==> config.mk <==
export PLATFORM = asap7
export DESIGN_NAME = uart_rx_fifo
export DESIGN_NICKNAME = d
export VERILOG_FILES = /design/src/rtl/uart_pkg.sv /design/src/rtl/uart_fifo_mem.sv /design/src/rtl/uart_rx_fifo.sv
export SDC_FILE = /design/constraint.sdc
export NUM_CORES = 1
export LEC_CHECK = 0
export ABC_AREA = 1
export ABC_CLOCK_PERIOD_IN_PS = 540
export BUFFER_PORTS_ARGS = -buffer_cell BUFx2_ASAP7_75t_R
export CAP_MARGIN = 20
export CELL_PAD_IN_SITES_DETAIL_PLACEMENT = 1
export CELL_PAD_IN_SITES_GLOBAL_PLACEMENT = 1
export CORE_MARGIN = 1.2
export CORE_UTILIZATION = 38
export CORNER = TC
export CTS_BUF_LIST = BUFx4_ASAP7_75t_R
export CTS_CLUSTER_SIZE = 24
export DETAILED_ROUTE_END_ITERATION = 16
export HOLD_SLACK_MARGIN = 2.0
export PLACE_DENSITY_LB_ADDON = 0.1
export SETUP_SLACK_MARGIN = 50.0
export SLEW_MARGIN = 20
export SYNTH_ARGS = -nofsm -noshare
export SYNTH_HDL_FRONTEND = slang
export SYNTH_SLANG_ARGS = --single-unit
==> constraint.sdc <==
# times in ps, capacitances in fF
create_clock -name clk -period 540 [get_ports clk]
set_clock_uncertainty 10 [all_clocks]
set_input_delay 27 -clock clk [delete_from_list [all_inputs] [get_ports clk]]
set_output_delay 27 -clock clk [all_outputs]
set_load 0.5 [all_outputs]
==> src/rtl/uart_pkg.sv <==
// Shared UART definitions: error-bit positions, line-format encodings,
// receive FIFO trigger-level encoding and small decode helpers.
package uart_pkg;

   // Bit positions inside the receiver error[2:0] status word.
   localparam int ERR_FRAME   = 2;
   localparam int ERR_PARITY  = 1;
   localparam int ERR_OVERRUN = 0;

   // Parity mode encoding of the line-control register.
   typedef enum logic [2:0] {
      PAR_NONE  = 3'd0,
      PAR_ODD   = 3'd1,
      PAR_EVEN  = 3'd2,
      PAR_MARK  = 3'd3,
      PAR_SPACE = 3'd4
   } parity_e;

   // Character length encoding of the line-control register.
   typedef enum logic [1:0] {
      DBITS_5 = 2'd0,
      DBITS_6 = 2'd1,
      DBITS_7 = 2'd2,
      DBITS_8 = 2'd3
   } data_bits_e;

   // Receive FIFO threshold select.
   typedef enum logic [1:0] {
      TRIG_ONE       = 2'd0,
      TRIG_QUARTER   = 2'd1,
      TRIG_HALF      = 2'd2,
      TRIG_NEAR_FULL = 2'd3
   } trig_level_e;

   // Extract the {frame, parity} pair stored alongside each character.
   function automatic logic [1:0] rx_err_from_status(input logic [2:0] error);
      return {error[ERR_FRAME], error[ERR_PARITY]};
   endfunction

   // Occupancy threshold (in entries) for a trigger level at a given depth.
   function automatic int trig_threshold(input trig_level_e lvl, input int depth);
      int thr;
      case (lvl)
         TRIG_ONE:       thr = 1;
         TRIG_QUARTER:   thr = depth / 4;
         TRIG_HALF:      thr = depth / 2;
         TRIG_NEAR_FULL: thr = depth - 2;
         default:        thr = 1;
      endcase
      return thr;
   endfunction

endpackage

==> src/rtl/uart_fifo_mem.sv <==
// Receive FIFO storage: DEPTH x W register array, one synchronous write
// port and one asynchronous read port. Contents are intentionally not reset.
module uart_fifo_mem
   import uart_pkg::*;
#(
   parameter int DEPTH = 16,
   parameter int W     = 10
) (
   input  logic                     clk,
   input  logic                     we_i,
   input  logic [$clog2(DEPTH)-1:0] waddr_i,
   input  logic [W-1:0]             wdata_i,
   input  logic [$clog2(DEPTH)-1:0] raddr_i,
   output logic [W-1:0]             rdata_o
);

   logic [W-1:0] mem_q [DEPTH];

   // Write the new entry at the write pointer.
   always_ff @(posedge clk) begin
      if (we_i) begin
         mem_q[waddr_i] <= wdata_i;
      end
   end

   assign rdata_o = mem_q[raddr_i];

endmodule

==> src/rtl/uart_rx_fifo.sv <==
// UART receive buffer: circular FIFO of {frame, parity, data} entries in
// first-word-fall-through form, with overrun, threshold and optional
// character-timeout flags.
// Optional feature: define UART_RX_FIFO_TIMEOUT_EN to build the idle-timeout
// counter; otherwise timeout_irq is tied low and timeout_cycles is ignored.
module uart_rx_fifo
   import uart_pkg::*;
#(
   parameter int DEPTH = 16,
   parameter int DW    = 8
) (
   input  logic                   clk,
   input  logic                   rst,
   input  logic                   fifo_en,
   input  logic                   fifo_clr,
   input  logic                   rx_success,
   input  logic [DW-1:0]          rx_data,
   input  logic [1:0]             rx_err,
   input  logic                   rd_en,
   output logic [DW-1:0]          rd_data,
   output logic [1:0]             rd_err,
   output logic                   empty,
   output logic                   fifo_full,
   output logic [$clog2(DEPTH):0] count,
   input  logic [1:0]             trig_level,
   output logic                   thr_irq,
   output logic                   ovr_err,
   input  logic                   ovr_clr,
   input  logic [19:0]            timeout_cycles,
   output logic                   timeout_irq
);

   localparam int AW = $clog2(DEPTH);
   localparam int CW = AW + 1;
   localparam int EW = DW + 2;

   logic [AW-1:0] wr_ptr_q, wr_ptr_d;
   logic [AW-1:0] rd_ptr_q, rd_ptr_d;
   logic [CW-1:0] count_q, count_d;
   logic          empty_q, empty_d;
   logic          full_q, full_d;
   logic          thr_q, thr_d;
   logic          ovr_q, ovr_d;
   logic          fifo_en_q;

   logic          flush_s;
   logic          pop_s;
   logic          wr_s;
   logic          ovr_set_s;
   logic [CW-1:0] cap_s;
   logic [CW-1:0] thr_lvl_s;
   logic [EW-1:0] rdata_s;

   // Qualify the raw strobes: flush beats everything, pops need data,
   // writes need room (a same-cycle pop frees a slot when full).
   always_comb begin
      flush_s   = fifo_clr | (fifo_en ^ fifo_en_q);
      pop_s     = rd_en & ~empty_q & ~flush_s;
      wr_s      = rx_success & ~flush_s & (~full_q | pop_s);
      ovr_set_s = rx_success & ~flush_s & full_q & ~pop_s;
   end

   // Effective capacity and interrupt threshold for the current mode.
   always_comb begin
      if (fifo_en) begin
         cap_s     = CW'(DEPTH);
         thr_lvl_s = CW'(trig_threshold(trig_level_e'(trig_level), DEPTH));
      end else begin
         cap_s     = CW'(1);
         thr_lvl_s = CW'(1);
      end
   end

   // Next pointers, occupancy and the flags derived from the new occupancy.
   always_comb begin
      wr_ptr_d = wr_ptr_q;
      rd_ptr_d = rd_ptr_q;
      count_d  = count_q;
      if (flush_s) begin
         wr_ptr_d = {AW{1'b0}};
         rd_ptr_d = {AW{1'b0}};
         count_d  = {CW{1'b0}};
      end else begin
         if (wr_s) begin
            wr_ptr_d = wr_ptr_q + AW'(1);
         end else begin
            wr_ptr_d = wr_ptr_q;
         end
         if (pop_s) begin
            rd_ptr_d = rd_ptr_q + AW'(1);
         end else begin
            rd_ptr_d = rd_ptr_q;
         end
         case ({wr_s, pop_s})
            2'b10:   count_d = count_q + CW'(1);
            2'b01:   count_d = count_q - CW'(1);
            default: count_d = count_q;
         endcase
      end
      empty_d = (count_d == {CW{1'b0}});
      full_d  = (count_d == cap_s);
      thr_d   = (count_d >= thr_lvl_s);
      if (ovr_set_s) begin
         ovr_d = 1'b1;
      end else if (ovr_clr) begin
         ovr_d = 1'b0;
      end else begin
         ovr_d = ovr_q;
      end
   end

   // Pointer, occupancy and status flag registers.
   always_ff @(posedge clk or posedge rst) begin
      if (rst) begin
         wr_ptr_q  <= {AW{1'b0}};
         rd_ptr_q  <= {AW{1'b0}};
         count_q   <= {CW{1'b0}};
         empty_q   <= 1'b1;
         full_q    <= 1'b0;
         thr_q     <= 1'b0;
         ovr_q     <= 1'b0;
         fifo_en_q <= 1'b0;
      end else begin
         wr_ptr_q  <= wr_ptr_d;
         rd_ptr_q  <= rd_ptr_d;
         count_q   <= count_d;
         empty_q   <= empty_d;
         full_q    <= full_d;
         thr_q     <= thr_d;
         ovr_q     <= ovr_d;
         fifo_en_q <= fifo_en;
      end
   end

   uart_fifo_mem #(
      .DEPTH (DEPTH),
      .W     (EW)
   ) u_mem (
      .clk     (clk),
      .we_i    (wr_s),
      .waddr_i (wr_ptr_q),
      .wdata_i ({rx_err, rx_data}),
      .raddr_i (rd_ptr_q),
      .rdata_o (rdata_s)
   );

   // Head entry is shown only while the buffer holds data.
   always_comb begin
      if (empty_q) begin
         rd_data = {DW{1'b0}};
         rd_err  = 2'b00;
      end else begin
         rd_data = rdata_s[DW-1:0];
         rd_err  = rdata_s[EW-1:DW];
      end
   end

   assign empty     = empty_q;
   assign fifo_full = full_q;
   assign count     = count_q;
   assign thr_irq   = thr_q;
   assign ovr_err   = ovr_q;

`ifdef UART_RX_FIFO_TIMEOUT_EN
   logic [19:0] idle_q, idle_d;
   logic        tmo_q, tmo_d;

   // Idle counter runs while data waits; any FIFO activity restarts it.
   always_comb begin
      idle_d = idle_q;
      tmo_d  = tmo_q;
      if (flush_s | wr_s | pop_s) begin
         idle_d = 20'd0;
         tmo_d  = 1'b0;
      end else if (count_q != {CW{1'b0}}) begin
         if (idle_q != 20'hFFFFF) begin
            idle_d = idle_q + 20'd1;
         end else begin
            idle_d = idle_q;
         end
         if ((timeout_cycles != 20'd0) && (idle_q >= timeout_cycles)) begin
            tmo_d = 1'b1;
         end else begin
            tmo_d = tmo_q;
         end
      end else begin
         idle_d = 20'd0;
         tmo_d  = tmo_q;
      end
   end

   // Idle counter and timeout flag registers.
   always_ff @(posedge clk or posedge rst) begin
      if (rst) begin
         idle_q <= 20'd0;
         tmo_q  <= 1'b0;
      end else begin
         idle_q <= idle_d;
         tmo_q  <= tmo_d;
      end
   end

   assign timeout_irq = tmo_q;
`else
   logic unused_timeout_s;
   assign unused_timeout_s = ^timeout_cycles;
   assign timeout_irq      = 1'b0;
`endif

endmodule

==> asap7_excerpts/config.mk <==
# Excerpt of asap7/config.mk
# The design's config.mk overrides what is set with ?=.
export DONT_USE_CELLS          = *x1p*_ASAP7* *xp*_ASAP7*
export DONT_USE_CELLS          += SDF* ICG*
export PLACE_DENSITY ?= 0.60
export MIN_ROUTING_LAYER       ?= M2
export MIN_CLK_ROUTING_LAYER   ?= M4
export MAX_ROUTING_LAYER       ?= M7
==> asap7_excerpts/tech.lef <==
# Excerpt of asap7/lef/asap7_tech_1x_201209.lef
LAYER M2
  TYPE ROUTING ;
  DIRECTION HORIZONTAL ;
  WIDTH 0.018 ;
  PITCH 0.045 0.036 ;
END M2
LAYER M3
  TYPE ROUTING ;
  DIRECTION VERTICAL ;
  PITCH 0.036 ;
  WIDTH 0.018 ;
END M3
LAYER M4
  TYPE ROUTING ;
  DIRECTION HORIZONTAL ;
  PITCH 0.048 ;
  WIDTH 0.024 ;
END M4
LAYER M5
  TYPE ROUTING ;
  DIRECTION VERTICAL ;
  PITCH 0.048 ;
  WIDTH 0.024 ;
END M5
LAYER M6
  TYPE ROUTING ;
  DIRECTION HORIZONTAL ;
  PITCH 0.064 ;
  WIDTH 0.032 ;
END M6
LAYER M7
  TYPE ROUTING ;
  DIRECTION VERTICAL ;
  PITCH 0.064 ;
  WIDTH 0.032 ;
  TYPE ROUTING ;
  DIRECTION VERTICAL ;
END M7
# Excerpt of asap7/lef/asap7sc7p5t_28_R_1x_220121a.lef
SITE asap7sc7p5t
  CLASS CORE ;
  SIZE 0.054 BY 0.270 ;
END asap7sc7p5t
==> asap7_excerpts/setRC.tcl <==
# Excerpt of asap7/setRC.tcl
# kohm/um and fF/um, for estimates until the routed wires are extracted.
set_layer_rc -layer M2 -resistance 4.62311E-02 -capacitance 1.84542E-01
set_layer_rc -layer M3 -resistance 3.63251E-02 -capacitance 1.53955E-01
set_layer_rc -layer M4 -resistance 2.03083E-02 -capacitance 1.89434E-01
set_layer_rc -layer M5 -resistance 1.93005E-02 -capacitance 1.71593E-01
set_layer_rc -layer M6 -resistance 1.18619E-02 -capacitance 1.76146E-01
set_layer_rc -layer M7 -resistance 1.25311E-02 -capacitance 1.47030E-01
set_wire_rc -signal -resistance 3.23151E-02 -capacitance 1.73323E-01
set_wire_rc -clock -resistance 5.13971E-02 -capacitance 1.44549E-01
==> asap7_excerpts/cells.lib <==
/* Excerpt of the cell library that the flow read, with its values unchanged. Cells: for some kinds
   of gate, the type with the most instances after synthesis of the first run. Some cells of the
   worst setup path after layout of the first run are included. Some of that path's arcs have their
   delay table, with only the index points near the path's slews and loads. Where several tables fit
   an arc's edges, the slowest sets its delay; tables that set no delay on this path are left out.
   Further tables are examples, with their first few index points only. All files have the units and
   conditions of the first. Other cells, attributes and tables are omitted. */
/* asap7/lib/NLDM/asap7sc7p5t_AO_RVT_TT_nldm_211120.lib.gz */
library (asap7sc7p5t_AO_RVT_TT_nldm_211120) {
  delay_model : table_lookup;
  capacitive_load_unit (1,ff);
  leakage_power_unit : "1pW";
  time_unit : "1ps";
  voltage_unit : "1V";
  input_threshold_pct_fall : 50;
  input_threshold_pct_rise : 50;
  nom_temperature : 25;
  nom_voltage : 0.7;
  output_threshold_pct_fall : 50;
  output_threshold_pct_rise : 50;
  slew_lower_threshold_pct_fall : 10;
  slew_lower_threshold_pct_rise : 10;
  slew_upper_threshold_pct_fall : 90;
  slew_upper_threshold_pct_rise : 90;
  operating_conditions (PVT_0P7V_25C) {
    process : 1;
    temperature : 25;
    voltage : 0.7;
  }
  lu_table_template (delay_template_7x7_x1) {
    variable_1 : input_net_transition;
    variable_2 : total_output_net_capacitance;
  }
  cell (AO21x1_ASAP7_75t_R) {
    area : 0.08748;
    leakage_power () {
      value : 121.333;
    }
    pin (Y) {
      direction : output;
      function : "(A1 * A2) + (B)";
      timing () {
        related_pin : "A1";
        timing_sense : positive_unate;
        timing_type : combinational;
        cell_fall (delay_template_7x7_x1) {
          index_1 ("5, 10, 20");
          index_2 ("0.72, 1.44");
          values ( \
            "19.7031, 22.7409", \
            "21.1685, 24.2102", \
            "24.4273, 27.4572" \
          );
        }
      }
      timing () {
        related_pin : "A2";
        timing_sense : positive_unate;
        timing_type : combinational;
        cell_fall (delay_template_7x7_x1) {
          index_1 ("10, 20");
          index_2 ("0.72, 1.44");
          values ( \
            "20.3209, 23.341", \
            "23.3386, 26.3504" \
          );
        }
      }
      timing () {
        related_pin : "B";
        timing_sense : positive_unate;
        timing_type : combinational;
        when : "(!A1 * A2)";
        cell_fall (delay_template_7x7_x1) {
          index_1 ("5, 10, 20, 40, 80, 160");
          index_2 ("0.72, 1.44");
          values ( \
            "20.81, 23.8612", \
            "22.0584, 25.1099", \
            "24.6174, 27.6486", \
            "28.9417, 32.0751", \
            "35.149, 38.4277", \
            "44.1108, 47.6239" \
          );
        }
      }
    }
    pin (A1) {
      direction : input;
      capacitance : 0.556025;
    }
    pin (A2) {
      direction : input;
      capacitance : 0.57002;
    }
    pin (B) {
      direction : input;
      capacitance : 0.570737;
    }
  }
  cell (AOI21x1_ASAP7_75t_R) {
    area : 0.11664;
    pin (Y) {
      direction : output;
      function : "(!A1 * !B) + (!A2 * !B)";
      timing () {
        related_pin : "A1";
        timing_sense : negative_unate;
        timing_type : combinational;
        cell_rise (delay_template_7x7_x1) {
          index_1 ("10, 20");
          index_2 ("0.72, 1.44");
          values ( \
            "11.0027, 13.9756", \
            "13.1862, 16.4899" \
          );
        }
      }
    }
    pin (A1) {
      direction : input;
      capacitance : 1.11252;
    }
    pin (A2) {
      direction : input;
      capacitance : 0.963289;
    }
    pin (B) {
      direction : input;
      capacitance : 1.13437;
    }
  }
}
/* asap7/lib/NLDM/asap7sc7p5t_INVBUF_RVT_TT_nldm_220122.lib.gz */
library (asap7sc7p5t_INVBUF_RVT_TT_nldm_211120) {
  lu_table_template (delay_template_7x7_x1) {
    variable_1 : input_net_transition;
    variable_2 : total_output_net_capacitance;
  }
  cell (BUFx2_ASAP7_75t_R) {
    area : 0.0729;
    leakage_power () {
      value : 136.426;
    }
    pin (Y) {
      direction : output;
      function : "A";
    }
    pin (A) {
      direction : input;
      capacitance : 0.534279;
    }
  }
  cell (BUFx3_ASAP7_75t_R) {
    area : 0.08748;
    pin (Y) {
      direction : output;
      function : "A";
      timing () {
        related_pin : "A";
        timing_sense : positive_unate;
        timing_type : combinational;
        cell_fall (delay_template_7x7_x1) {
          index_1 ("40, 80, 160");
          index_2 ("11.52, 23.04, 46.08, 92.16");
          values ( \
            "41.1153, 53.6814, 78.6843, 128.637", \
            "50.3196, 63.009, 88.0221, 137.98", \
            "62.9923, 75.8811, 100.929, 150.946" \
          );
        }
      }
    }
    pin (A) {
      direction : input;
      capacitance : 0.62959;
    }
  }
  cell (INVx1_ASAP7_75t_R) {
    area : 0.04374;
    leakage_power () {
      value : 51.1588;
    }
    pin (Y) {
      direction : output;
      function : "!A";
      timing () {
        related_pin : "A";
        timing_sense : negative_unate;
        timing_type : combinational;
        cell_fall (delay_template_7x7_x1) {
          index_1 ("20, 40");
          index_2 ("5.76, 11.52");
          values ( \
            "27.697, 46.399", \
            "35.049, 53.655" \
          );
        }
      }
    }
    pin (A) {
      direction : input;
      capacitance : 0.619928;
    }
  }
}
/* asap7/lib/NLDM/asap7sc7p5t_SEQ_RVT_TT_nldm_220123.lib */
library (asap7sc7p5t_SEQ_RVT_TT_nldm_220123) {
  lu_table_template (delay_template_7x7) {
    variable_1 : input_net_transition;
    variable_2 : total_output_net_capacitance;
  }
  power_lut_template (passive_power_template_7x1) {
    variable_1 : input_transition_time;
  }
  cell (DFFASRHQNx1_ASAP7_75t_R) {
    area : 0.37908;
    pin (QN) {
      direction : output;
      function : "IQN";
      timing () {
        related_pin : "CLK";
        timing_sense : non_unate;
        timing_type : rising_edge;
        cell_rise (delay_template_7x7) {
          index_1 ("20, 40, 80");
          index_2 ("0.72, 1.44, 2.88, 5.76");
          values ( \
            "56.3661, 61.5683, 70.0939, 84.197", \
            "61.9452, 67.1315, 75.668, 89.7751", \
            "69.8395, 75.034, 83.5705, 97.6775" \
          );
        }
      }
    }
    pin (CLK) {
      direction : input;
      capacitance : 0.462899;
    }
    pin (D) {
      direction : input;
      capacitance : 0.561679;
    }
    pin (RESETN) {
      direction : input;
      capacitance : 0.73979;
    }
    pin (SETN) {
      direction : input;
      capacitance : 1.07945;
    }
    ff (IQN,IQNN) {
      clear : "!SETN";
      clocked_on : "CLK";
      next_state : "!D";
      preset : "!RESETN";
    }
  }
  cell (DFFHQNx1_ASAP7_75t_R) {
    area : 0.2916;
    leakage_power () {
      value : 229.737;
    }
    pin (QN) {
      direction : output;
      function : "IQN";
    }
    pin (CLK) {
      direction : input;
      capacitance : 0.474736;
      internal_power () {
        when : "(!D * !QN)";
        fall_power (passive_power_template_7x1) {
          index_1 ("5, 10, 20");
          values ( \
            "0.573837, 0.570405, 0.564506" \
          );
        }
      }
    }
    pin (D) {
      direction : input;
      capacitance : 0.558822;
    }
    ff (IQN,IQNN) {
      clocked_on : "CLK";
      next_state : "!D";
    }
  }
}
/* asap7/lib/NLDM/asap7sc7p5t_SIMPLE_RVT_TT_nldm_211120.lib.gz */
library (asap7sc7p5t_SIMPLE_RVT_TT_nldm_211120) {
  cell (NOR2x1_ASAP7_75t_R) {
    area : 0.08748;
    leakage_power () {
      value : 82.0628;
    }
    pin (Y) {
      direction : output;
      function : "(!A * !B)";
    }
    pin (A) {
      direction : input;
      capacitance : 1.00136;
    }
    pin (B) {
      direction : input;
      capacitance : 1.01718;
    }
  }
}
* Word level (Yosys, flattened, before mapping)
Memory sizes are Yosys's and may differ from the RTL's.
Cells that the tools add are included.
** Word-level totals
- Bits in registers :: 18
- RAM bits :: 160
- Logic and storage cells :: 53
- Memories :: 1
** Memories
- u_mem.mem_q :: words 16, bits a word 10, read ports 1, clocked after memory_dff 0, write ports 1, line uart_fifo_mem.sv:17 : logic [W-1:0] mem_q [DEPTH];
** Operators by class
- Bitwise operators :: 13
- Add/sub/neg operators :: 4
- $lt $le $gt $ge :: 1
- Reductions and logical operators :: 5
- Multiplexer cells :: 15
- Equal/unequal tests :: 6
** Operator list (count)
- 5-bit case mux with 4 select lines :: 1
- 4-bit 2-to-1 mux :: 4
- 5-bit 2-to-1 mux :: 3
- 5-bit case mux with 2 select lines :: 1
- 4-bit by 1-bit adder with 4-bit output (second input constant) :: 2
- 8-bit 2-to-1 mux :: 1
- 1-bit bitwise AND :: 6
- 2-bit equality test (second input constant) :: 3
- 2-bit nonzero test :: 3
- 5-bit by 1-bit adder with 5-bit output (second input constant) :: 1
- 5-bit equality test :: 1
- 5-bit >= comparator :: 1
- 5-bit logical NOT :: 1
- 5-bit by 1-bit subtractor with 5-bit output (second input constant) :: 1
- 2-bit by 1-bit equality test with 1-bit output (second input constant) :: 2
- 1-bit 2-to-1 mux :: 4
- 1-bit inverter :: 4
- 2-bit logical NOT :: 1
- 2-bit 2-to-1 mux :: 1
- 1-bit OR :: 2
- 1-bit XOR :: 1

* Logic depth before layout (Yosys ltp)
Gate-level depths: netlist of the first run.
- Depth in word-level cells :: 10
- Depth in mapped cells :: 13
- Gate-level depth less buffers :: 12

* Hierarchy
Synthesis of the first run repeated with hierarchy kept, for this count alone.
** Unflattened totals
- Cells, all modules :: 1045
- Area total of the unflattened synthesis :: 136.848 um^2
** Modules (own cells, without submodules)
- uart_fifo_mem :: seq. area each 46.656 um^2, times used 1, cells an instance 882, area each 116.917 um^2
- uart_rx_fifo :: seq. area each 6.823 um^2, times used 1, cells an instance 163, area each 19.931 um^2

* Worst setup path before layout of the first run
No wires, ideal clock.
- Path kind :: register to register
- Start point :: register empty_q, in the netlist empty
- End point :: register empty_q, in the netlist empty
- Data required time :: 510.1 ps
- Path slack :: 148.3 ps
- Setup time :: 19.9 ps
- Period minus slack after synthesis :: 391.7 ps
- Data arrival time :: 361.8 ps
- Cell stages (with the launch flop) :: 12
- Cell sequence :: DFFASRHQNx1 NAND2x2 INVx1 NAND3x1 NOR2x1 FAx1 INVx1 AO32x1 OAI21x1 AOI21x1 NAND2x1 AND3x2
** Between the ends
- Word-level cells in the longest chain between the ends :: 9
- Elaborated cells between the ends (all ways) :: 10
** Ends and longest elaborated chain
- from (decl) :: line uart_rx_fifo.sv:40 : logic empty_q, empty_d;
- from (signal assigned) :: line uart_rx_fifo.sv:127 : empty_q <= empty_d;
- 1-bit inverter (*) :: line uart_rx_fifo.sv:58 : pop_s = rd_en & ~empty_q & ~flush_s;
- 1-bit bitwise AND (*) (2 in series) :: line uart_rx_fifo.sv:58
- 1-bit OR :: line uart_rx_fifo.sv:59 : wr_s = rx_success & ~flush_s & (~full_q | pop_s);
- 1-bit bitwise AND :: line uart_rx_fifo.sv:59
- 2-bit by 1-bit equality test with 1-bit output / 2-bit equality test (equally long branches) :: line uart_rx_fifo.sv:94 : case ({wr_s, pop_s})
- 5-bit case mux with 2 select lines (*) :: line uart_rx_fifo.sv:94
- 5-bit 2-to-1 mux (*) :: line uart_rx_fifo.sv:79 : if (flush_s) begin
- 5-bit logical NOT (*) :: line uart_rx_fifo.sv:100 : empty_d = (count_d == {CW{1'b0}});
- net empty_d :: line uart_rx_fifo.sv:40
The timed path passes the listed nets; every way through them passes the cells marked *.
A chain may end at the register's enable or synchronous reset.

* Final worst setup path of the first run
- Start point :: register rd_ptr_q[1]
- End point :: output port rd_data[3]
** Between the ends
- Word-level cells in the longest chain between the ends :: 2
** Ends and longest elaborated chain
- from (decl) :: line uart_rx_fifo.sv:38 : logic [AW-1:0] rd_ptr_q, rd_ptr_d;
- from (signal assigned) :: line uart_rx_fifo.sv:116 : rd_ptr_q <= {AW{1'b0}};
- from (signal assigned) :: line uart_rx_fifo.sv:125 : rd_ptr_q <= rd_ptr_d;
- memory read 16 x 10 bit
- 8-bit 2-to-1 mux :: line uart_rx_fifo.sv:149 : if (empty_q) begin
- to (decl) :: line uart_rx_fifo.sv:20 : output logic [DW-1:0] rd_data,
Every way passes these cells.

* Use of the excerpt's cells after synthesis of the first run
** Cells by type
- AO21x1 :: count 362, area 31.668 um^2
- DFFHQNx1 :: count 160, area 46.656 um^2
- NOR2x1 :: count 160, area 13.997 um^2
- BUFx2 :: count 71, area 5.176 um^2
- INVx1 :: count 38, area 1.662 um^2
- AOI21x1 :: count 31, area 3.616 um^2
- DFFASRHQNx1 :: count 18, area 6.823 um^2
- BUFx3 :: count 6, area 0.525 um^2
- other types (20) :: count 112, area 11.708 um^2
- total :: count 958, area 121.830 um^2

* Cell delays on the worst setup path of the routed design of the first run
Loads are pin plus wire capacitance. Wire resistance can move a delay away from a plain table lookup.
** Launch
- Path kind :: register to output
- Clock arrival at the launching flip-flop :: 78.1 ps
** Arcs
- DFFASRHQNx1 :: timing arc CLK->QN, transitions rise->rise, input wire delay 0.0 ps, input slew 29.0 ps, output load 1.65 fF, cell delay 65.3 ps, output arrival 143.4 ps
- INVx1 :: timing arc A->Y, transitions rise->fall, input wire delay 0.2 ps, input slew 28.3 ps, output load 11.23 fF, cell delay 46.9 ps, output arrival 190.5 ps
- BUFx3 :: timing arc A->Y, transitions fall->fall, input wire delay 0.6 ps, input slew 84.8 ps, output load 26.69 fF, cell delay 61.0 ps, output arrival 252.1 ps
- AO21x1 :: timing arc B->Y, transitions fall->fall, input wire delay 10.0 ps, input slew 79.4 ps, output load 0.61 fF, cell delay 34.6 ps, output arrival 296.7 ps
- AO21x1 :: timing arc B->Y, transitions fall->fall, input wire delay 0.0 ps, input slew 11.5 ps, output load 0.73 fF, cell delay 22.5 ps, output arrival 319.2 ps
- AO21x1 :: timing arc A2->Y, transitions fall->fall, input wire delay 0.1 ps, input slew 12.3 ps, output load 1.15 fF, cell delay 22.7 ps, output arrival 342.0 ps
- AO21x1 :: timing arc A1->Y, transitions fall->fall, input wire delay 0.2 ps, input slew 13.6 ps, output load 1.36 fF, cell delay 25.0 ps, output arrival 367.2 ps
- AOI21x1 :: timing arc A1->Y, transitions fall->rise, input wire delay 0.2 ps, input slew 16.0 ps, output load 1.43 fF, cell delay 15.3 ps, output arrival 382.7 ps
- BUFx2 :: timing arc A->Y, transitions rise->rise, input wire delay 0.3 ps, input slew 42.3 ps, output load 0.87 fF, cell delay 26.7 ps, output arrival 409.7 ps
** At the end point
- Data arrival time :: 409.8 ps
- Data required time :: 503.0 ps
- Path slack :: 93.2 ps

==> results of run 1 <==
## area by class of cell
| type | instances | area [um^2] |
|---|---|---|
| Clock buffer | 17 | 1.74 |
| Clock inverter | 15 | 2.54 |
| Fill cell | 1977 | 180 |
| Inverter | 40 | 1.84 |
| Multi-Input combinational cell | 660 | 60.6 |
| Sequential cell | 178 | 53.5 |
| Tap cell | 130 | 3.79 |
| Tie cell | 19 | 0.831 |
| Timing Repair Buffer | 101 | 7.70 |
## final timing paths
path	slack (ps)	endpoint	cells past startpoint	from
max reg2reg	104	thr_irq	14	empty
min in group asynchronous	6	ovr_err	4	rst
max in group asynchronous	435	empty	4	rst
min reg2reg	54	u_mem.mem_q[15][6]	2	u_mem.mem_q[15][6]
max	93	rd_data[3]	8	rd_ptr_q[1]
min	6	thr_irq	6	trig_level[0]
## per-layer routing
| metal | wire, um | global-route usage, % | up-vias | share of wire, % |
|---|---|---|---|---|
| M3 | 1330 | 16.4 | 198 | 50 |
| M4 | 96 | 1.60 | 38 | 3.6 |
| M1 | - | - | 3330 | - |
| M2 | 1210 | 18.8 | 4623 | 45 |
| M7 | 0 | 0 | - | 0 |
| M5 | 41 | 1.53 | 0 | 1.5 |
| M6 | 0 | 0 | 0 | 0 |
## power by group through the flow
stage               Clock (uW)  Combinational, uW  Sequential, uW
global placement             0                174             445
CTS                        237                182             429
finish                     233                179             429
global route               248                190             430
floorplan                    0                150             443
detailed placement           0                175             445
## worst max-delay path: cells and delay by family (launching register included)
family | cells | cell delay (ps)
DFF | 1 | 65
buffers and inverters | 3 | 135
AOI/OAI and AO/OA | 5 | 120
## logic make-up (layout without fill, tap and decap cells)
logic type,after synthesis,after routing,share of synthesized area (%)
other,2,19,0.0718
xor gates and xnor gates,3,3,0.395
DFF,178,178,43.9
adders and majority gates,1,1,0.168
AOI/OAI and AO/OA,426,426,32.0
and+or+nand+nor,230,230,17.2
buffers and inverters,118,173,6.29
## registers in the layout, summed over array words and instances, names as in the netlist
signal,count
fifo_full,1
empty,1
count,5
wr_ptr_q,4
rd_ptr_q,4
ovr_err,1
u_mem.mem_q,160
thr_irq,1
fifo_en_q,1
## metrics by stage
| stage | cell area, um^2 | cells |
|---|---|---|
| 2_1_floorplan | 123 | 975 |
| 3_3_place_gp | 125 | 1083 |
| 3_5_place_dp | 125 | 1083 |
| 4_1_cts | 133 | 1160 |
| 5_1_grt | 133 | 1160 |
| 6_report | 133 | 1160 |
## cells in the final DEF (no fill, tap or decap), drive strengths merged
cell type | netlist | final
INV | 40 | 50
CKINVDC | 0 | 5
OAI21 | 14 | 14
NOR2 | 160 | 160
AND2 | 9 | 9
TIEHI | 1 | 18
OA21 | 15 | 15
TIELO | 1 | 1
FA | 1 | 1
DFFHQN | 160 | 160
NOR3 | 4 | 4
AOI211 | 1 | 1
OR3 | 2 | 2
AOI21 | 31 | 31
DFFASRHQN | 18 | 18
AO21 | 362 | 362
BUF | 78 | 118
NAND2 | 26 | 26
AO32 | 3 | 3
XOR2 | 3 | 3
NAND3 | 3 | 3
AND3 | 26 | 26
## what timing repair did
item	CTS	global route
hold buffers	45	0
gates resized for setup	0	0
hold endpoints to repair	187	0
==> summary.md, run 1 <==
| Metric | Value |
|---|---|
| Status | `finished, final reports clean` |
| Share of the synthesized area in the top cell type | `a little under two fifths` |
| Worst-Skew Late Latency | `~80 ps` |
| Ys async rst share | `a little over 10%` |
| CTS buffer count | `17` |
| Routed wire length | `approximately 2700 um` |
| Comb pwr share | `between 20% and 30%` |
| Initial drt markers | `173` |
| Chip height | `slightly above 20 um` |
| Critical-path cell with the highest stage delay | `DFFASRHQNx1` |
| Gate Count Post-Synth | `958` |
| Cell with the most instances after synthesis | `AO21x1` |
| Critical path fanouts, max | `28` |
| Setup TNS | `0 ps` |
| Synthesized flop and latch total | `approximately 180` |
| Post-synth top area cell | `DFFHQNx1` |
| Die Width | `approximately 20 um` |
| Crit path largest cell delay | `roughly 65 ps` |
| Hpwl dp | `1630 um` |
| Clock transition at path regs | `a little over 30 ps` |
| Router iterations before antenna repair | `3` |
| Fmax | `~2200 MHz` |
| Unrepaired setup endpoints after global routing | `no` |
| Area growth, synth to finish | `8.76%` |
| Worst Tran Pin Value | `around 210 ps` |
| WP data arrival | `between 400 and 500 ps` |
| Sequential power share | `51.0%` |
| Post-synth top flop | `DFFHQNx1` |
| Worst vdd ir | `roughly 2.6 mV` |
| First-pass GRT wire length | `between 4000 and 5000 um` |
| Top-level I/O count | `59` |
| Postcts setup bufs | `0` |
| Starting Density | `39.0%` |
| Share of cells above drive strength 1 | `around 16%` |
| Final net count | `about 1100` |
| Routed vias/inst | `approximately 7.1` |
| Tot GR Track Use | `under 10%` |
| Nature of the critical path endpoint | `output port` |
| Hold WS | `about 5.6 ps` |
| End-of-flow core utilization | `a little over two fifths` |
| CTS sink cnt | `178` |
| Leak pwr | `between 0.1 and 0.15 uW` |
| DRC Markers | `0` |
| Switching pwr | `279 uW` |
| Mapped Area | `122 um^2` |
| Max-cap violation count | `0` |
| Final Wtd Congestion | `0.529` |
| Distinct cells, synth | `28` |
| Core area | `around 310 um^2` |
| Min-Delay Path Class | `primary input to register` |
| Top cells by area, synth | `DFFHQNx1 (38%), AO21x1 (26%), NOR2x1 (11%), DFFASRHQNx1 (5.6%), BUFx2 (4.2%)` |
| Average wire per standard cell | `around 2.3 um` |
| Switching Fraction | `between 30% and 40%` |
| Commonest cells in the synthesized netlist | `AO21x1 (362), DFFHQNx1 (160), NOR2x1 (160), BUFx2 (71), INVx1 (38)` |
| Die Area | `between 400 and 500 um^2` |
| Htree depth | `4` |
| CTS tree | `done` |
| Largest net degree at the start of global routing | `83` |
| Seq/Total Area, Yosys | `a little over two fifths` |
| DRT antenna net count | `0` |
| Startpoint types | `register` |
| Tmin final | `~450 ps` |
| Total gr overflow | `0` |
| Final number of setup-violating endpoints | `0` |
| Power density over the cells | `~6300 mW/mm^2` |
| Clk pwr share | `27.7%` |
| Vias in the first global route | `approximately 8000` |
| Final period util | `82.7%` |
| Pwr Total | `about 840 uW` |
| Syn avg cell area | `roughly 0.13 um^2` |
| Critical-path cell list | `INVx1 > BUFx3 > AO21x1 > AO21x1 > AO21x1 > AO21x1 > AOI21x1 > BUFx2` |
| Most used cell, CP | `AO21x1` |
| Root Driver | `BUFx4` |
| Post-Place Worst Slack | `113 ps` |
| Max-slew violations | `0` |
| FP Rows | `65` |
| Warnings from Yosys | `1` |
| Slew HR | `between 30% and 40%` |
| Final-report hold violation count | `0` |
| Port Buffer Count | `37` |
| Routed via count | `between 8000 and 9000` |
| Req. time, crit path | `a little over 500 ps` |
| CP Class | `register to output port` |
| Setup ws final | `approximately 93 ps` |
| Clk buf depth | `2` |
| Antenna Cells | `0` |
| Internal | `562 uW` |
Power figures use the tool's default switching activity.
==> run 2, diff against run 1 <==
Settings changed: ABC_AREA 1 to 0, ABC_CLOCK_PERIOD_IN_PS 540 to 385.
Clock period 540 ps to 385 ps, I/O delays scaled along.
==> summary.md, run 2 <==
| Metric | Value |
|---|---|
| Fillers | `2125 (was 1977)` |
| M2 usage | `21.8% (was 18.8%)` |
| Tot GR Track Use | `8.49% (was 7.93%)` |
| Antenna Cells | `0 (unchanged)` |
| CTS tree | `done (unchanged)` |
| DRT antenna net count | `0 (unchanged)` |
| Worst vdd ir | `2.31 mV (was 2.57 mV)` |
| Worst-Skew Late Latency | `79 ps (was 80 ps)` |
| Share of cells above drive strength 1 | `44.3% (was 16.3%)` |
| Die Area | `428 um^2 (was 412 um^2)` |
| Core area | `329 um^2 (was 313 um^2)` |
| Most common cell after layout, fill and taps aside | `AO21x1 (unchanged)` |
| Clk pwr share | `26.1% (was 27.7%)` |
| DR WL M3 | `1590 um (was 1330 um)` |
| CTS buffer count | `17 (unchanged)` |
| Most frequent cells in the layout | `AO21x1 (179), DFFHQNx1 (160), NOR2x2 (86) (was AO21x1 (362), NOR2x1 (160), DFFHQNx1 (160))` |
| FF-to-FF setup slack | `21 ps (was 104 ps)` |
| Htree depth | `4 (unchanged)` |
| Hold WS | `7.40 ps (was 5.57 ps)` |
| Reg2reg start | `fifo_en_q (was empty)` |
| CTS sink cnt | `178 (unchanged)` |
| Routed wire length | `3330 um (was 2680 um)` |
| Distinct cells, synth | `32 (was 28)` |
| Root Driver | `BUFx4 (unchanged)` |
| Largest net degree at the start of global routing | `33 (was 83)` |
| Initial drt markers | `174 (was 173)` |
| Switching pwr | `326 uW (was 279 uW)` |
| Routed wl M4 | `190 um (was 96 um)` |
| Slew HR | `69.9% (was 35.9%)` |
| Comb pwr share | `20.2% (was 21.3%)` |
| Final net count | `1175 (was 1057)` |
| Final number of setup-violating endpoints | `10 (was 0)` |
| Critical path fanouts, max | `8 (was 28)` |
| Starting Density | `38.6% (was 39.0%)` |
| Routed via count | `9244 (was 8189)` |
| Max-slew violations | `0 (unchanged)` |
| Top cells by area, synth | `DFFHQNx1 (37%), AO21x1 (12%), NOR2x1 (9.2%), OA211x2 (5.8%), NAND2x1 (5.4%) (was DFFHQNx1 (38%), AO21x1 (26%), NOR2x1 (11%), DFFASRHQNx1 (5.6%), BUFx2 (4.2%))` |
| Min-Delay Path Class | `primary input to register (unchanged)` |
| Power density over the cells | `7380 mW/mm^2 (was 6340 mW/mm^2)` |
| Clk buf depth | `2 (unchanged)` |
| Reg2reg end | `u_mem.mem_q[9][8] (was thr_irq)` |
| Syn avg cell area | `0.125 um^2 (was 0.127 um^2)` |
| Seq/Total Area, Yosys | `42.1% (was 43.9%)` |
| Vias in the first global route | `8090 (was 7862)` |
| Mapped Area | `127 um^2 (was 122 um^2)` |
| Unrepaired setup endpoints after global routing | `yes (was no)` |
| WP data arrival | `377 ps (was 410 ps)` |
| M4 usage | `1.52% (was 1.60%)` |
| Average wire per standard cell | `2.60 um (was 2.31 um)` |
| Fin cells | `1280 (was 1160)` |
| WHS Endpoint | `rd_ptr_q[2] (was thr_irq)` |
| Final Wtd Congestion | `0.532 (was 0.529)` |
| Req. time, crit path | `356 ps (was 503 ps)` |
| Cell with the most instances after synthesis | `AO21x1 (unchanged)` |
| Chip height | `20.7 um (was 20.3 um)` |
| Setup ws final | `-21.2 ps (was 93.2 ps)` |
| Final Cell Area | `154 um^2 (was 133 um^2)` |
| Total gr overflow | `0 (unchanged)` |
| Port Buffer Count | `37 (unchanged)` |
| Max reg flops | `160 (unchanged)` |
| Leak pwr | `0.171 uW (was 0.121 uW)` |
| Hpwl dp | `1830 um (was 1630 um)` |
| Synthesized flop and latch total | `178 (unchanged)` |
| Tmin final | `406 ps` |
| Startpoint types | `register (unchanged)` |
| Die Width | `20.7 um (was 20.3 um)` |
| Clock transition at path regs | `28 ps (was 31 ps)` |
| First-pass GRT wire length | `4520 um (was 4110 um)` |
| Status | `complete, but fails checks (was finished, final reports clean)` |
| Router iterations before antenna repair | `4 (was 3)` |
| Routed vias/inst | `7.22 (was 7.06)` |
| Most flops, register | `u_mem.mem_q (unchanged)` |
| CP Class | `register to output port (unchanged)` |
| Switching Fraction | `28.6% (was 33.2%)` |
| Max-cap violation count | `0 (unchanged)` |
| GR Util M3 | `16.3% (was 16.4%)` |
| Setup TNS | `-191 ps (was 0 ps)` |
| Hold_sp | `fifo_clr (was trig_level[0])` |
| Fmax | `2460 MHz` |
| FP Rows | `67 (was 65)` |
| Wl on M2 | `1500 um (was 1210 um)` |
| Area growth, synth to finish | `21.5% (was 8.76%)` |
| Internal | `813 uW (was 562 uW)` |
| Warnings from Yosys | `1 (unchanged)` |
| Register-to-Register Path Depth | `10 (was 14)` |
| Failing checks | `negative setup slack` |
| Top-level I/O count | `59 (unchanged)` |
| Share of the synthesized area in the top cell type | `36.7% (was 38.3%)` |
| Worst Tran Pin Value | `96.2 ps (was 205 ps)` |
| Nature of the critical path endpoint | `output port (unchanged)` |
| Final-report hold violation count | `0 (unchanged)` |
| Commonest cells in the synthesized netlist | `AO21x1 (180), DFFHQNx1 (160), NOR2x1 (134), INVx1 (84), NAND2x1 (79) (was AO21x1 (362), DFFHQNx1 (160), NOR2x1 (160), BUFx2 (71), INVx1 (38))` |
| Post-synth top flop | `DFFHQNx1 (unchanged)` |
| DRC Markers | `0 (unchanged)` |
| Cell Area, Placed | `131 um^2 (was 125 um^2)` |
| Post-synth top area cell | `DFFHQNx1 (unchanged)` |
| End-of-flow core utilization | `46.9% (was 42.4%)` |
| Sequential power share | `53.7% (was 51.0%)` |
| Hold Path Cell Cnt | `5 (was 6)` |
| Ys async rst share | `10.1% (unchanged)` |
| GR peak layer | `M2 (unchanged)` |
| Placed cell count | `1150 (was 1083)` |
| Final period util | `106%` |
| Gate Count Post-Synth | `1014 (was 958)` |
[run 2: changes by cell type in the layout (fill, tap and decap cells not counted), sizes merged, moves of 6 or more]
cell	before	now
AND2	9	46
AND4	0	6
AO21	362	180
AOI21	31	0
BUF	118	186
INV	50	96
NAND2	26	80
NOR2	160	134
OA21	15	66
OA211	0	63
OR3	2	26
[run 2: cell families (layout without fill, tap and decap cells)]
group / count (synthesis) / count (layout) / synth area share (%)
compound gates: 329 / 329 / 25.5
xor+xnor: 6 / 6 / 0.781
fa+ha+maj: 1 / 1 / 0.161
other cells: 2 / 19 / 0.0689
simple gates: 330 / 331 / 23.2
buf+inv: 168 / 282 / 8.22
flops: 178 / 178 / 42.1
[run 2: repair_timing]
action	in CTS	in global routing
hold buffers	47	0
resized for setup	47	218
pin swaps	8	39
setup buffers	12	12
hold endpoints to repair	189	0
endpoints found under the setup margin	153	122
gates cloned	5	24
[run 2: power by group through the flow]
stage | logic [uW] | clock network (uW) | registers, uW
final | 230 | 297 | 611
after floorplan | 159 | 0 | 622
after CTS | 216 | 302 | 603
after global placement | 194 | 0 | 625
after global routing | 241 | 318 | 613
after detailed placement | 194 | 0 | 625
[run 2: routing by layer]
layer,part of all wire (%),vias up
M5,1.4,0
M7,0,-
M2,45,5298
M1,-,3580
M4,5.7,41
M6,0,0
M3,48,325
[run 2: area by class of cell]
cell class	count	area, um^2	area share, %
Clock buffer	19	1.94	1.26
Timing Repair Buffer	167	18.6	12.1
Inverter	85	3.82	2.47
Sequential cell	178	53.5	34.6
Multi-Input combinational cell	667	70.9	45.9
Tap cell	134	3.91	2.53
Tie cell	19	0.831	0.538
Clock inverter	11	0.846	0.548
[run 2: worst max path at each step]
stage,start,end,depth (start not counted)
2_1_floorplan,fifo_en_q,thr_irq,11
3_3_place_gp,fifo_en_q,thr_irq,10
3_5_place_dp,fifo_en_q,thr_irq,10
4_1_cts,rd_ptr_q[0],rd_data[5],10
5_1_grt,rd_ptr_q[0],rd_data[2],8
6_report,rd_ptr_q[0],rd_data[1],10
[run 2: per-stage QoR]
step / setup WS (ps) / power, uW
after global routing: -35.6 / 1170
after global placement: 20.5 / 819
after detailed placement: 19.5 / 820
after CTS: -23.9 / 1120
after floorplan: 15.2 / 781
final: -21.2 / 1140
[run 2: critical path, stage by stage (launching register included)]
cell,delay [ps]
DFFASRHQNx1,70
BUFx6f,29
BUFx12f,20
BUFx12f,18
BUFx6f,18
NAND2x1,8
OA211x2,37
OR3x1,30
AND3x1,20
OA21x2,25
BUFx2,18
